===== src/rtl/mem_pkg.sv =====
// rtl/mem_pkg.sv - shared types for the backing-memory arbiter
package mem_pkg;

  typedef enum logic [1:0] {
    IDLE   = 2'd0,
    BUSY_I = 2'd1,
    BUSY_D = 2'd2
  } arb_state_t;

  typedef enum logic {
    REQ_I = 1'b0,
    REQ_D = 1'b1
  } requester_t;

  localparam int DEF_LINE_WORDS = 4;

endpackage


===== src/rtl/rr_arb2.sv =====
// rtl/rr_arb2.sv - two-way round-robin picker between I-side and D-side
module rr_arb2
  import mem_pkg::*;
(
  input  logic       i_req_ic,
  input  logic       i_req_dc,
  input  requester_t i_last_grant,
  output requester_t o_grant,
  output logic       o_grant_en
);

  always_comb begin
    o_grant_en = i_req_ic | i_req_dc;
    o_grant    = REQ_I;
    // On a tie the side that was not served last wins.
    if (i_req_ic && i_req_dc) begin
      o_grant = (i_last_grant == REQ_I) ? REQ_D : REQ_I;
    end else if (i_req_dc) begin
      o_grant = REQ_D;
    end
  end

endmodule


===== src/rtl/mem_arbiter.sv =====
// rtl/mem_arbiter.sv - serialises I-side and D-side line bursts onto one memory port
module mem_arbiter
  import mem_pkg::*;
#(
  parameter int ADDR_WIDTH = 32,
  parameter int DATA_WIDTH = 32,
  parameter int LINE_WORDS = DEF_LINE_WORDS
) (
  input  logic                          clk,
  input  logic                          rst_n,
  input  logic                          i_req_i,
  input  logic [ADDR_WIDTH-1:0]         i_addr_i,
  output logic                          i_rvalid_o,
  output logic                          i_done_o,
  input  logic                          d_req_i,
  input  logic                          d_we_i,
  input  logic [ADDR_WIDTH-1:0]         d_addr_i,
  input  logic [DATA_WIDTH-1:0]         d_wdata_i,
  output logic                          d_rvalid_o,
  output logic                          d_done_o,
  output logic [DATA_WIDTH-1:0]         rdata_o,
  output logic [$clog2(LINE_WORDS)-1:0] beat_o,
  output logic                          i_stall_o,
  output logic                          d_stall_o,
  output logic                          mem_valid_o,
  output logic                          mem_we_o,
  output logic [ADDR_WIDTH-1:0]         mem_addr_o,
  output logic [DATA_WIDTH-1:0]         mem_wdata_o,
  input  logic                          mem_ready_i,
  input  logic [DATA_WIDTH-1:0]         mem_rdata_i
);

  localparam int BW = $clog2(LINE_WORDS);
  localparam logic [ADDR_WIDTH-1:0] STRIDE = ADDR_WIDTH'(DATA_WIDTH / 8);

  arb_state_t             r_state, w_state_nxt;
  requester_t             r_last_grant, w_last_nxt;
  logic [BW-1:0]          r_beat, w_beat_nxt;
  logic [ADDR_WIDTH-1:0]  r_base, w_base_nxt;
  logic                   r_we, w_we_nxt;

  requester_t             w_grant;
  logic                   w_grant_en;
  logic                   w_busy_i, w_busy_d, w_busy;
  logic                   w_last_beat;
  logic [ADDR_WIDTH-1:0]  w_offset;

  rr_arb2 u_rr_arb2 (
    .i_req_ic     (i_req_i),
    .i_req_dc     (d_req_i),
    .i_last_grant (r_last_grant),
    .o_grant      (w_grant),
    .o_grant_en   (w_grant_en)
  );

  always_ff @(posedge clk or negedge rst_n) begin
    if (!rst_n) begin
      r_state      <= IDLE;
      r_last_grant <= REQ_I;
      r_beat       <= '0;
      r_base       <= '0;
      r_we         <= 1'b0;
    end else begin
      r_state      <= w_state_nxt;
      r_last_grant <= w_last_nxt;
      r_beat       <= w_beat_nxt;
      r_base       <= w_base_nxt;
      r_we         <= w_we_nxt;
    end
  end

  always_comb begin
    w_state_nxt = r_state;
    w_last_nxt  = r_last_grant;
    w_beat_nxt  = r_beat;
    w_base_nxt  = r_base;
    w_we_nxt    = r_we;
    case (r_state)
      IDLE: begin
        if (w_grant_en) begin
          w_state_nxt = (w_grant == REQ_D) ? BUSY_D : BUSY_I;
          w_last_nxt  = w_grant;
          w_beat_nxt  = '0;
          w_base_nxt  = (w_grant == REQ_D) ? d_addr_i : i_addr_i;
          w_we_nxt    = (w_grant == REQ_D) && d_we_i;
        end
      end
      BUSY_I, BUSY_D: begin
        // The counter wraps to 0 on the final beat since LINE_WORDS is a power of two.
        if (mem_ready_i) begin
          w_beat_nxt = r_beat + BW'(1);
          if (w_last_beat) w_state_nxt = IDLE;
        end
      end
      default: w_state_nxt = IDLE;
    endcase
  end

  assign w_busy_i    = (r_state == BUSY_I);
  assign w_busy_d    = (r_state == BUSY_D);
  assign w_busy      = w_busy_i | w_busy_d;
  assign w_last_beat = (r_beat == BW'(LINE_WORDS - 1));
  assign w_offset    = ADDR_WIDTH'(r_beat) * STRIDE;

  assign mem_valid_o = w_busy;
  assign mem_we_o    = w_busy_d & r_we;
  assign mem_addr_o  = w_busy ? (r_base + w_offset) : '0;
  assign mem_wdata_o = (w_busy_d && r_we) ? d_wdata_i : '0;
  assign beat_o      = r_beat;

  assign i_rvalid_o  = w_busy_i & mem_ready_i;
  assign d_rvalid_o  = w_busy_d & mem_ready_i & ~r_we;
  assign i_done_o    = w_busy_i & mem_ready_i & w_last_beat;
  assign d_done_o    = w_busy_d & mem_ready_i & w_last_beat;

  // Pass-through terms are held low while reset is asserted so every output reads 0.
  assign rdata_o     = rst_n ? mem_rdata_i : '0;
  assign i_stall_o   = rst_n & i_req_i & ~i_done_o;
  assign d_stall_o   = rst_n & d_req_i & ~d_done_o;

endmodule


===== config.mk =====
export PLATFORM = asap7
export DESIGN_NAME = mem_arbiter
export DESIGN_NICKNAME = d
export VERILOG_FILES = /design/src/rtl/mem_pkg.sv /design/src/rtl/rr_arb2.sv /design/src/rtl/mem_arbiter.sv
export SDC_FILE = /design/constraint.sdc
export NUM_CORES = 1
export LEC_CHECK = 0
export BUFFER_PORTS_ARGS = -buffer_cell BUFx2_ASAP7_75t_R
export CORE_AREA = 1 1 12.1 12.3
export CORNER = TC
export DETAILED_ROUTE_END_ITERATION = 10
export DIE_AREA = 0 0 13.1 13.3
export PLACE_DENSITY = 0.81
export SLEW_MARGIN = 40
export SYNTH_ARGS = -nofsm -noshare
export SYNTH_HDL_FRONTEND = slang
export SYNTH_SLANG_ARGS = --single-unit

===== constraint.sdc =====
# times in ps, capacitances in fF
create_clock -name clk -period 410 [get_ports clk]
set_input_delay 82 -clock clk [delete_from_list [all_inputs] [get_ports clk]]
set_output_delay 82 -clock clk [all_outputs]
set_load 10 [all_outputs]

# Word level (Yosys, flattened, before mapping)
# Index checks and enable logic that the tools add are counted.
dict set report word_totals {
  latch_bits 0
  rom_bits 0
  out_inout_bits 106
  elab_cells 52
  regBits 38
  mem_count 0
  in_bits 134
  ram_bits 0
}
dict set report classes {
  shift 0
  n_addsub 2
  n_bitwise 15
  eq_ne 6
  mul 0
  mux 15
  div_mod_pow 0
  n_lt_le_gt_ge 0
  n_reduce_logical 9
}
# op count
set ops {}
lappend ops {{2-to-1 mux 32 bit} 4}
lappend ops {{adder 32 x 4 -> 32 bit} 1}
lappend ops {{2-to-1 mux 2 bit} 6}
lappend ops {{AND 1 bit} 10}
lappend ops {{case mux 2 bit (2 select lines)} 2}
lappend ops {{AND reduction 3 bit} 2}
lappend ops {{== test 2 bit, second input constant} 2}
lappend ops {{!= test 2 bit, second input constant} 2}
lappend ops {{logical AND 1 bit} 3}
lappend ops {{2-to-1 mux 1 bit} 3}
lappend ops {{NOT 1 bit} 3}
lappend ops {{adder 2 x 1 -> 2 bit, second input constant} 1}
lappend ops {{== test 2 x 1 -> 1 bit, second input constant} 1}
lappend ops {{logical NOT 2 bit} 1}
lappend ops {{!= test 2 x 1 -> 1 bit, second input constant} 1}
lappend ops {{bitwise OR 1 bit} 2}
lappend ops {{AND reduction 2 bit} 1}
lappend ops {{nonzero test 2 bit} 1}
lappend ops {{OR reduction 2 bit} 1}

# Logic depth before layout (Yosys ltp)
# Gate-level depths: netlist of run 1.
dict set report logic_depth {
  ltp_word 5
  mapped_depth 9
  depth_no_buf 7
}

# Modules after synthesis
# Synthesis of run 1 repeated with hierarchy kept, for this count alone.
dict set report hier_totals {
  cells_unflattened 430
  hier_area_um2 50.928
}
# module seq_area_each_um2 instances cells_per_inst area_per_inst_um2
set by_module_without_submodules {}
lappend by_module_without_submodules {mem_arbiter 14.405 1 427 50.666}
lappend by_module_without_submodules {rr_arb2 0.000 1 3 0.262}

# Worst setup path before layout of run 1
# Ideal clock, no wire load.
dict set report synth_timing {
  kind {reg-to-output}
  from {register r_beat[0], in the netlist beat_o[0]}
  to {output mem_addr_o[16]}
  path_buffers 1
  t_arrival_ps 354.9
  stages_incl_launch_ff 9
  path_slack_ps -26.9
  required_ps 328.0
  path_cell_list {DFFASRHQNx1 OR2x2 FAx1 INVx1 OR4x1 BUFx6f OR5x1 XOR2x2 AND2x2}
}
dict set report synth_via {
  elab_chain_len 2
}
# item line_no
set synth_rtl {}
lappend synth_rtl {{start: declaration} mem_arbiter.sv:38} ;# logic [BW-1:0] r_beat, w_beat_nxt;
lappend synth_rtl {{start signal: assignment} mem_arbiter.sv:66} ;# r_beat <= w_beat_nxt;
lappend synth_rtl {{adder 32 x 4 -> 32 bit} mem_arbiter.sv:107} ;# assign mem_addr_o = w_busy ? (r_base + w_offset) : '0;
lappend synth_rtl {{2-to-1 mux 32 bit} mem_arbiter.sv:107}
lappend synth_rtl {{end: declaration} mem_arbiter.sv:27} ;# output logic [ADDR_WIDTH-1:0] mem_addr_o,
# No other way between the ends.

# Final worst setup path of run 1
dict set report layout_timing {
  from {register r_beat[0], in the netlist beat_o[0]}
  to {output mem_addr_o[23]}
}
# Same word-level chain as after synthesis.

==> key figures, run 1 <==
Placed design
  – HPWL after DPL: 1230 um
  – IO Port Bufs: 239
  – Dpl ws: -20.6 ps
  – Post-Place Cell Area: 72.7 um^2
  – Routability cong.: 0.569

Drt
  – M2 WL: 466 um
  – M3 WL: 682 um
  – WL/cell: 1.87 um
  – DRT Pass-1 Iters: 4
  – Avg Vias per Cell: 6.14
  – DRC marker count from the first detailed-route iteration: 107
  – Routed wl M4: 186 um
  – Via count: 4877
  – DRC: 0
  – Routed wire length: 1480 um
  – Detail Route Antenna Nets: 0

Global route
  – Largest net degree at the start of global routing: 41
  – Global-route wire length before repair: 2300 um
  – Grt total ovfl: 0
  – GR Util All Layers: 10.1%
  – Vias in the first global route: 4919

Logic synthesis
  – Ys flop type: DFFASRHQNx1
  – Most instantiated cells after synthesis: AND2x2 (82), INVx1 (42), NAND2x1 (41)
  – Cell count after synthesis: 407
  – Post-Syn Area: 49.1 um^2
  – Synth area leaders: DFFASRHQNx1 (29%), AND2x2 (15%), OA211x2 (9.0%)
  – Seq/Total Area, Yosys: 29.3%
  – Post-synth cell types: 30
  – Warnings from Yosys: 1
  – #FFs+latches synth: 38
  – Most common cell in the synthesized netlist: AND2x2
  – Syn_area_per_cell: 0.121 um^2
  – Share of the synthesized area in the top cell type: 29.3%
  – Post-synth ARST share: 100%
  – Leading area contributor after synthesis: DFFASRHQNx1

Floorplan
  – Die area: 174 um^2
  – Core area: 123 um^2
  – Io pins: 240
  – Die span in x: 13.1 um
  – DIE HEIGHT: 13.3 um
  – Rows: 41
  – Initial core utilization: 40.1%

Timing
  – RSZ-0062 raised after global routing: true
  – Worst-Margin Slew: 125 ps
  – Max Clk Rate: 2.07 GHz
  – Fin. Hold Viols: 0
  – Setup violators final: 25
  – Min Tclk post-route: 484 ps
  – Tcrit/Tclk final: 118%
  – Final worst slack: -73.7 ps
  – Fin. max-slew vios: 0
  – Clock Skew: 3.40 ps
  – Slew HR: 61.1%

Clocking
  – CTS Buffer Depth: 2
  – Cell at the root of the clock tree: BUFx4
  – CTS tree: done
  – TritonCTS Buffers: 5
  – Worst-path clk slew: 24 ps
  – Hold buffers post-CTS: 0
  – Clk Latency, worst-skew pair: 56 ps
  – Max H-tree Level: 2
  – CTS Sinks: 38

Final layout
  – Reg area: 14.4 um^2
  – Nets: 846
  – Multi-input gate area: 31.4 um^2
  – Final core occ: 63.8%
  – Fillers: 635
  – Share of cells above drive strength 1: 64.5%
  – Final instance area: 78.2 um^2
  – Diode count: 0
  – Layout area overhead: 59.3%

Outcome
  – Failing checks: negative setup slack
  – Run status: finished, violations left

Power
  – Pleak: 70.4 nW
  – PwrDens: 22700 nW/um^2
  – Max rail drop VDD: 13400 uV

Setup path
  – Arrival @ worst endpoint: 402 ps
  – CP Data Required Time: 328 ps
  – Critical Path Source Type: flip-flop
  – R2R Setup Slk: 124 ps
  – CP Class: flip-flop to output port
  – Critical-path maximum fanout: 8
  – CP Capture Type: output port

Flow run
  – Maxcap violations: 0

Min path
  – Hold crit path type: input pin to flip-flop
sequential cells by signal, summed over array words and instances, names as in the netlist:
| name | count |
|---|---|
| beat_o | 2 |
| r_last_grant | 1 |
| r_we | 1 |
| r_state | 2 |
| r_base | 32 |
placed cells by master (no fill, tap or decap), types with 5 or more instances in the layout:
cell type / count
OR2x2: 11
OAI21x1: 7
OA211x2: 38
OR5x1: 8
AOI21x1: 33
AND2x4: 14
AND2x2: 71
BUFx2: 212
XOR2x2: 16
INVx1: 42
NAND2x1: 41
BUFx12f: 15
OR3x1: 16
TIEHIx1: 38
AND3x1: 9
BUFx4: 5
OR4x1: 8
BUFx3: 46
DFFASRHQNx1: 38
BUFx6f: 13
cell families (layout without fill, tap and decap cells):
| kind of cell | Yosys count | count (layout) | share of synthesized area, % |
|---|---|---|---|
| AO/OA/AOI/OAI | 86 | 86 | 20.2 |
| XOR/XNOR | 18 | 18 | 5.88 |
| adder cells (fa/ha/maj) | 1 | 1 | 0.416 |
| buffers and inverters | 70 | 338 | 8.22 |
| flip-flops | 38 | 38 | 29.3 |
| other | 1 | 38 | 0.0891 |
| AND/OR/NAND/NOR | 193 | 193 | 35.9 |
stage by stage:
stage | hold slack, ps | instances | power, mW | TNS, ps
2_1_floorplan | 58.2 | 444 | 1.20 | -179
3_3_place_gp | 59.9 | 778 | 1.46 | -160
3_5_place_dp | 60.6 | 778 | 1.47 | -198
4_1_cts | 46.6 | 790 | 1.77 | -1397
5_1_grt | 45.5 | 794 | 1.83 | -1634
6_report | 46.8 | 794 | 1.78 | -1351
worst max-delay path, stage by stage, from the launching register on:
cell,delay (ps)
DFFASRHQNx1,65
OR2x2,30
FAx1,26
INVx1,18
OR4x1,48
BUFx6f,27
OR4x1,50
XOR2x2,40
AND2x4,20
BUFx12f,19
worst paths after layout:
| kind | cells after the start | startpoint | end |
|---|---|---|---|
| worst min-delay path | 2 | d_we_i | r_we |
| max in group asynchronous | 2 | rst_n | r_base[31] |
| worst max-delay path | 9 | beat_o[0] | mem_addr_o[23] |
| worst min register to register | 1 | r_base[1] | r_base[1] |
| worst max register to register | 6 | r_state[0] | beat_o[1] |
| min in group asynchronous | 2 | rst_n | r_base[19] |
power by group:
group / internal (mW) / total [mW] / switching [mW]
Combinational: 0.639 / 1.45 / 0.811
Clock: 0.0434 / 0.0810 / 0.0375
Sequential: 0.197 / 0.244 / 0.0468
Total: 0.879 / 1.78 / 0.896
cell type report:
cell class | instances | share of cell area [%]
Timing Repair Buffer | 288 | 32.7
Clock inverter | 1 | 0.0932
Tap cell | 82 | 3.06
Multi-Input combinational cell | 298 | 40.1
Sequential cell | 38 | 18.4
Tie cell | 38 | 2.13
Inverter | 42 | 2.35
Clock buffer | 7 | 1.17
timing repair:
item | in CTS | in global routing
gates resized for setup | 92 | 5
setup buffers | 4 | 4
endpoints found under the setup margin | 27 | 47
gates cloned | 0 | 0
pin swaps | 12 | 8
metal layers:
metal  vias to the layer above  part of all wire [%]  track usage (%)
M2                        2430                    31             20.2
M5                           0                   9.9             5.41
M4                         156                    13             4.06
M6                           0                     0                0
M1                        1927                     -                -
M3                         364                    46             20.0
M7                           -                     0                0
(Power assumes the default switching activity.)
==> run 2: changes to the inputs <==
- CELL_PAD_IN_SITES_DETAIL_PLACEMENT: default -> 1
- CELL_PAD_IN_SITES_GLOBAL_PLACEMENT: default -> 1
- CORE_AREA: 1 1 12.1 12.3 -> 1 1 14.6 14.8
- DIE_AREA: 0 0 13.1 13.3 -> 0 0 15.6 15.8
- PLACE_DENSITY: 0.81 -> 0.76
==> key figures, run 2 (synthesis results as in run 1) <==
Floorplan
  – DIE HEIGHT: 15.8 um (+19%)
  – Die span in x: 15.6 um (+19%)
  – Core area: 183 um^2 (+49%)
  – Die area: 246 um^2 (+41%)
  – Rows: 50 (+22%)
  – Io pins: 240 (unchanged)
  – Initial core utilization: 26.8% (-13 points)

Power
  – Pleak: 71.3 nW (+1.3%)
  – PnR Total Power: 1.78 mW (+0.37%)
  – PwrDens: 22500 nW/um^2 (-0.82%)
  – Internal power: 872 uW (-0.91%)
  – Sw power: 910 uW (+1.6%)
  – Switch share: 51.1% (+0.63 points)
  – Gate power share: 82.6% (+0.9 points)
  – Flop pwr share: 13.7% (about the same)
  – Clk network pwr share: 3.7% (-0.9 points)
  – Max rail drop VDD: 4420 uV (-67%)

Clocking
  – Clk Latency, worst-skew pair: 57 ps (+2 ps)
  – CTS tree: done
  – Max H-tree Level: 2 (unchanged)
  – Worst-path clk slew: 25 ps (about the same)
  – CTS Sinks: 38 (unchanged)
  – CTS Buffer Depth: 2 (unchanged)
  – TritonCTS Buffers: 5 (unchanged)
  – Cell at the root of the clock tree: BUFx4

Placed design
  – Post-Place Cell Area: 73.3 um^2 (+0.76%)
  – IO Port Bufs: 239 (unchanged)
  – Routability cong.: 0.574 (+0.79%)
  – Post-Place Cells: 795 (+2.2%)
  – HPWL after DPL: 1410 um (+15%)

Global route
  – GR Util All Layers: 8.21% (-1.9 points)
  – Global-route wire length before repair: 2610 um (+14%)
  – Grt total ovfl: 0 (unchanged)
  – Vias in the first global route: 5195 (+5.6%)
  – Largest net degree at the start of global routing: 40 (-2.4%)

Timing
  – Clock Skew: 3.59 ps (+0.197 ps)
  – Fin Hold WS: 45.0 ps (-1.76 ps)
  – Total negative slack: -1360 ps (-8.57 ps)
  – Slew HR: 57.1% (-4.0 points)
  – Final worst slack: -73.3 ps (+0.412 ps)
  – Tcrit/Tclk final: 118% (about the same)
  – Fin. Hold Viols: 0 (unchanged)
  – RSZ-0062 raised after global routing: true
  – Worst-Margin Slew: 137 ps (+12.7 ps)
  – Max Clk Rate: 2.07 GHz (about the same)
  – Fin. max-slew vios: 0 (unchanged)
  – Setup violators final: 25 (unchanged)
  – Min Tclk post-route: 483 ps (-0.412 ps)

Setup path
  – Critical-path maximum fanout: 13 (+5)
  – Arrival @ worst endpoint: 401 ps (about the same)
  – CP Class: flip-flop to output port
  – CP Capture Type: output port
  – Critical Path Source Type: flip-flop
  – Worst r2r src: r_state[0]
  – Critical Path Start: beat_o[0]
  – CP Data Required Time: 328 ps (about the same)

Final layout
  – Most common cell after layout, fill and taps aside: BUFx2
  – Diode count: 0 (unchanged)
  – Most frequent cells in the layout: BUFx2 (212), AND2x2 (70), BUFx3 (47), INVx1 (42), NAND2x1 (40)
  – Share of cells above drive strength 1: 64.8% (+0.29 points)
  – Layout area overhead: 61.2%
  – Largest Register: r_base
  – Fin cells: 815 (+2.6%)
  – Number of flip-flops in the largest register: 32 (unchanged)
  – Final instance area: 79.1 um^2 (+1.2%)
  – Nets: 849 (+0.35%)

Drt
  – WL/cell: 2.08 um (+12%)
  – Via count: 4959 (+1.7%)
  – Avg Vias per Cell: 6.08 (-0.94%)
  – DRC: 0 (unchanged)
  – Detail Route Antenna Nets: 0 (unchanged)
  – DRT Pass-1 Iters: 4 (unchanged)
  – Routed wire length: 1700 um (+15%)
  – DRC marker count from the first detailed-route iteration: 74 (-31%)

Outcome
  – Failing checks: negative setup slack
  – Run status: finished, violations left

Min path
  – Hold path start: d_we_i
  – Hold crit path type: input pin to flip-flop

Flow run
  – Maxcap violations: 0 (unchanged)
run 2: final timing paths:
check / end / slack [ps] / depth (start not counted)
min reg2reg: r_base[1] / 60 / 1
min in group asynchronous: r_base[29] / 84 / 2
max reg2reg: r_base[24] / 122 / 5
min: r_we / 45 / 2
max: mem_addr_o[13] / -73 / 10
max in group asynchronous: r_base[23] / 262 / 3
run 2: layer usage:
layer / track usage [%] / wire length, um / vias up
M7: 0 / 0 / -
M6: 0 / 0 / 0
M5: 4.20 / 169 / 0
M4: 2.64 / 134 / 171
M3: 17.6 / 826 / 331
M2: 15.6 / 567 / 2524
M1: - / - / 1933
run 2: what timing repair did:
item,CTS,global route
hold buffers,0,0
pin swaps,9,9
cloned,0,0
endpoints found under the setup margin,29,28
gates resized for setup,94,6
setup buffers,7,5
run 2: worst max-delay path, cell delays in order, from the launching register on:
cell         delay [ps]
DFFASRHQNx1          63
OR2x2                30
FAx1                 28
INVx1                18
OR4x1                38
BUFx6f               25
BUFx6f               21
OR4x2                45
XOR2x2               35
AND2x4               20
BUFx12f              19
run 2: power groups by stage:
stage | combinational (mW) | sequential (mW) | clock, mW
final | 1.47 | 0.244 | 0.0660
after global routing | 1.52 | 0.249 | 0.0711
after CTS | 1.46 | 0.244 | 0.0677
after detailed placement | 1.23 | 0.252 | 0
after global placement | 1.22 | 0.249 | 0
after floorplan | 0.935 | 0.268 | 0
run 2: per-stage QoR:
stage / utilization [%] / setup WS (ps)
after global placement: 40.1 / -23.9
after detailed placement: 40.1 / -28.6
final: 43.3 / -73.3
after global routing: 43.3 / -91.0
after floorplan: - / -21.5
after CTS: 42.8 / -76.8
run 2: layout make-up:
type	instances	area (um^2)
fillers	1277	104
inverters	42	1.84
clock inverters	3	0.248
flip-flops and latches	38	14.4
multi-input cells	298	31.5
repair buffers	291	26.1
clock buffers	5	0.510
tie cells	38	1.66
well taps	100	2.92
==> run 3: changes to the inputs <==
- PLACE_DENSITY: 0.76 -> 0.74
- clock period: 410 -> 620 ps (I/O delays scaled with it)
==> key figures, run 3 (synthesis results as in run 1) <==
Clocking
  – Max H-tree Level: 2 (unchanged)
  – Total setup buffers inserted after CTS: 0 (-7)
  – Clk Latency, worst-skew pair: 56 ps (about the same)
  – Hold buffers post-CTS: 0 (unchanged)
  – TritonCTS Buffers: 5 (unchanged)
  – CTS Sinks: 38 (unchanged)
  – # resized after CTS: 0 (-100%)
  – Worst-path clk slew: 24 ps (about the same)
  – Cell at the root of the clock tree: BUFx4
  – CTS Buffer Depth: 2 (unchanged)
  – CTS tree: done

Drt
  – M3 WL: 795 um (-3.8%)
  – Routed wire length: 1660 um (-2.0%)
  – Avg Vias per Cell: 6.19 (+1.8%)
  – DRC marker count from the first detailed-route iteration: 106 (+43%)
  – Detail Route Antenna Nets: 0 (unchanged)
  – Routed wl M4: 145 um (+8.2%)
  – DRC: 0 (unchanged)
  – WL/cell: 2.16 um (+3.7%)
  – Via count: 4768 (-3.9%)
  – M2 WL: 566 um (-0.18%)
  – DRT Pass-1 Iters: 4 (unchanged)

Final layout
  – Nets: 804 (-5.3%)
  – Most frequent cells in the layout: BUFx2 (241), AND2x2 (82), INVx1 (42), NAND2x1 (41)
  – Share of cells above drive strength 1: 62.2% (-2.5 points)
  – Largest Register: r_base
  – Layout area overhead: 43.2%
  – Number of flip-flops in the largest register: 32 (unchanged)
  – Most common cell after layout, fill and taps aside: BUFx2
  – Diode count: 0 (unchanged)
  – Final core occ: 38.4% (-4.8 points)

Min path
  – Hold path depth: 1 (-1)
  – Hold crit path type: flip-flop to flip-flop

Setup path
  – R2R Setup Slk: 278 ps (+156 ps)
  – CP Class: flip-flop to output port
  – CP Capture Type: output port
  – Arrival @ worst endpoint: 475 ps (+74 ps)
  – CP Data Required Time: 496 ps (+168 ps)
  – Worst r2r src: r_last_grant
  – Critical-path maximum fanout: 19 (+6)
  – Critical Path Source Type: flip-flop
  – Worst flop-to-flop path endpoint: r_state[0]
  – R2R cell count: 5 (unchanged)
  – Critical Path Sink: mem_addr_o[16]
  – Critical Path Start: beat_o[0]

Power
  – PwrDens: 13500 nW/um^2 (-40%)
  – Pleak: 56.0 nW (-21%)
  – Max rail drop VDD: 2390 uV (-46%)

Global route
  – GR Util All Layers: 7.98% (-0.23 points)
  – Largest net degree at the start of global routing: 48 (+20%)
  – Vias in the first global route: 4942 (-4.9%)
  – Grt total ovfl: 0 (unchanged)
  – Global-route wire length before repair: 2510 um (-3.7%)

Timing
  – Fin. max-slew vios: 0 (unchanged)
  – RSZ-0062 raised after global routing: false
  – Clock Skew: 3.66 ps (+0.0687 ps)
  – Fin. Hold Viols: 0 (unchanged)
  – Tcrit/Tclk final: 96.6%
  – Setup violators final: 0 (-100%)
  – Max Clk Rate: 1.67 GHz
  – Worst-Margin Slew: 168 ps (+31.1 ps)
  – Slew HR: 47.4% (-9.7 points)
  – Min Tclk post-route: 599 ps
  – Total negative slack: 0 ps (+1360 ps)

Floorplan
  – Io pins: 240 (unchanged)
  – Core area: 183 um^2 (unchanged)
  – Die area: 246 um^2 (unchanged)
  – Die span in x: 15.6 um (unchanged)
  – Initial core utilization: 26.8% (unchanged)
  – DIE HEIGHT: 15.8 um (unchanged)
  – Rows: 50 (unchanged)

Placed design
  – IO Port Bufs: 239 (unchanged)
  – HPWL after DPL: 1380 um (-2.2%)
  – Routability cong.: 0.567 (-1.1%)

Flow run
  – Maxcap violations: 0 (unchanged)

Outcome
  – Run status: finished clean
run 3: power by group:
part	switching [mW]	internal [mW]	leakage [nW]
Clock	0.0242	0.0184	0.810
Sequential	0.0598	0.131	6.99
Combinational	0.470	0.245	48.2
run 3: worst min-delay path by stage:
| stage | startpoint | slack (ps) | to |
|---|---|---|---|
| 2_1_floorplan | r_base[0] | 58 | r_base[0] |
| 3_3_place_gp | r_base[1] | 60 | r_base[1] |
| 3_5_place_dp | r_base[1] | 61 | r_base[1] |
| 4_1_cts | r_base[1] | 60 | r_base[1] |
| 5_1_grt | r_base[1] | 62 | r_base[1] |
| 6_report | r_base[0] | 60 | r_base[0] |
run 3: layout make-up:
| type | instances | area [um^2] |
|---|---|---|
| tie cells | 38 | 1.66 |
| flip-flops and latches | 38 | 14.4 |
| fillers | 1235 | 113 |
| inverters | 42 | 1.84 |
| multi-input cells | 298 | 30.6 |
| clock buffers | 7 | 0.656 |
| repair buffers | 246 | 18.2 |
| clock inverters | 1 | 0.0729 |
| well taps | 100 | 2.92 |
run 3: stage by stage:
| step | power [mW] | cell area [um^2] | hold slack (ps) | std cells | worst slack [ps] |
|---|---|---|---|---|---|
| after floorplan | 0.772 | 50.7 | 58.2 | 444 | 141 |
| after global placement | 0.905 | 69.4 | 60.0 | 760 | 73.8 |
| after detailed placement | 0.912 | 69.4 | 60.9 | 760 | 69.0 |
| after CTS | 0.955 | 70.1 | 60.2 | 768 | 3.18 |
| after global routing | 0.981 | 70.3 | 62.4 | 770 | 5.73 |
| final | 0.948 | 70.3 | 59.5 | 770 | 21.2 |
run 3: critical path: stages (launching register included):
cell,delay [ps]
DFFASRHQNx1,80
OR2x2,34
FAx1,29
INVx1,30
OR4x2,74
OR5x1,68
XOR2x2,39
AND2x2,19
BUFx2,37
run 3: per-layer routing:
layer | vias up | GRT usage (%) | part of all wire (%)
M1 | 1843 | - | -
M2 | 2458 | 15.1 | 34
M3 | 312 | 17.2 | 48
M4 | 155 | 2.96 | 8.7
M5 | 0 | 3.67 | 9.2
M6 | 0 | 0 | 0
M7 | - | 0 | 0
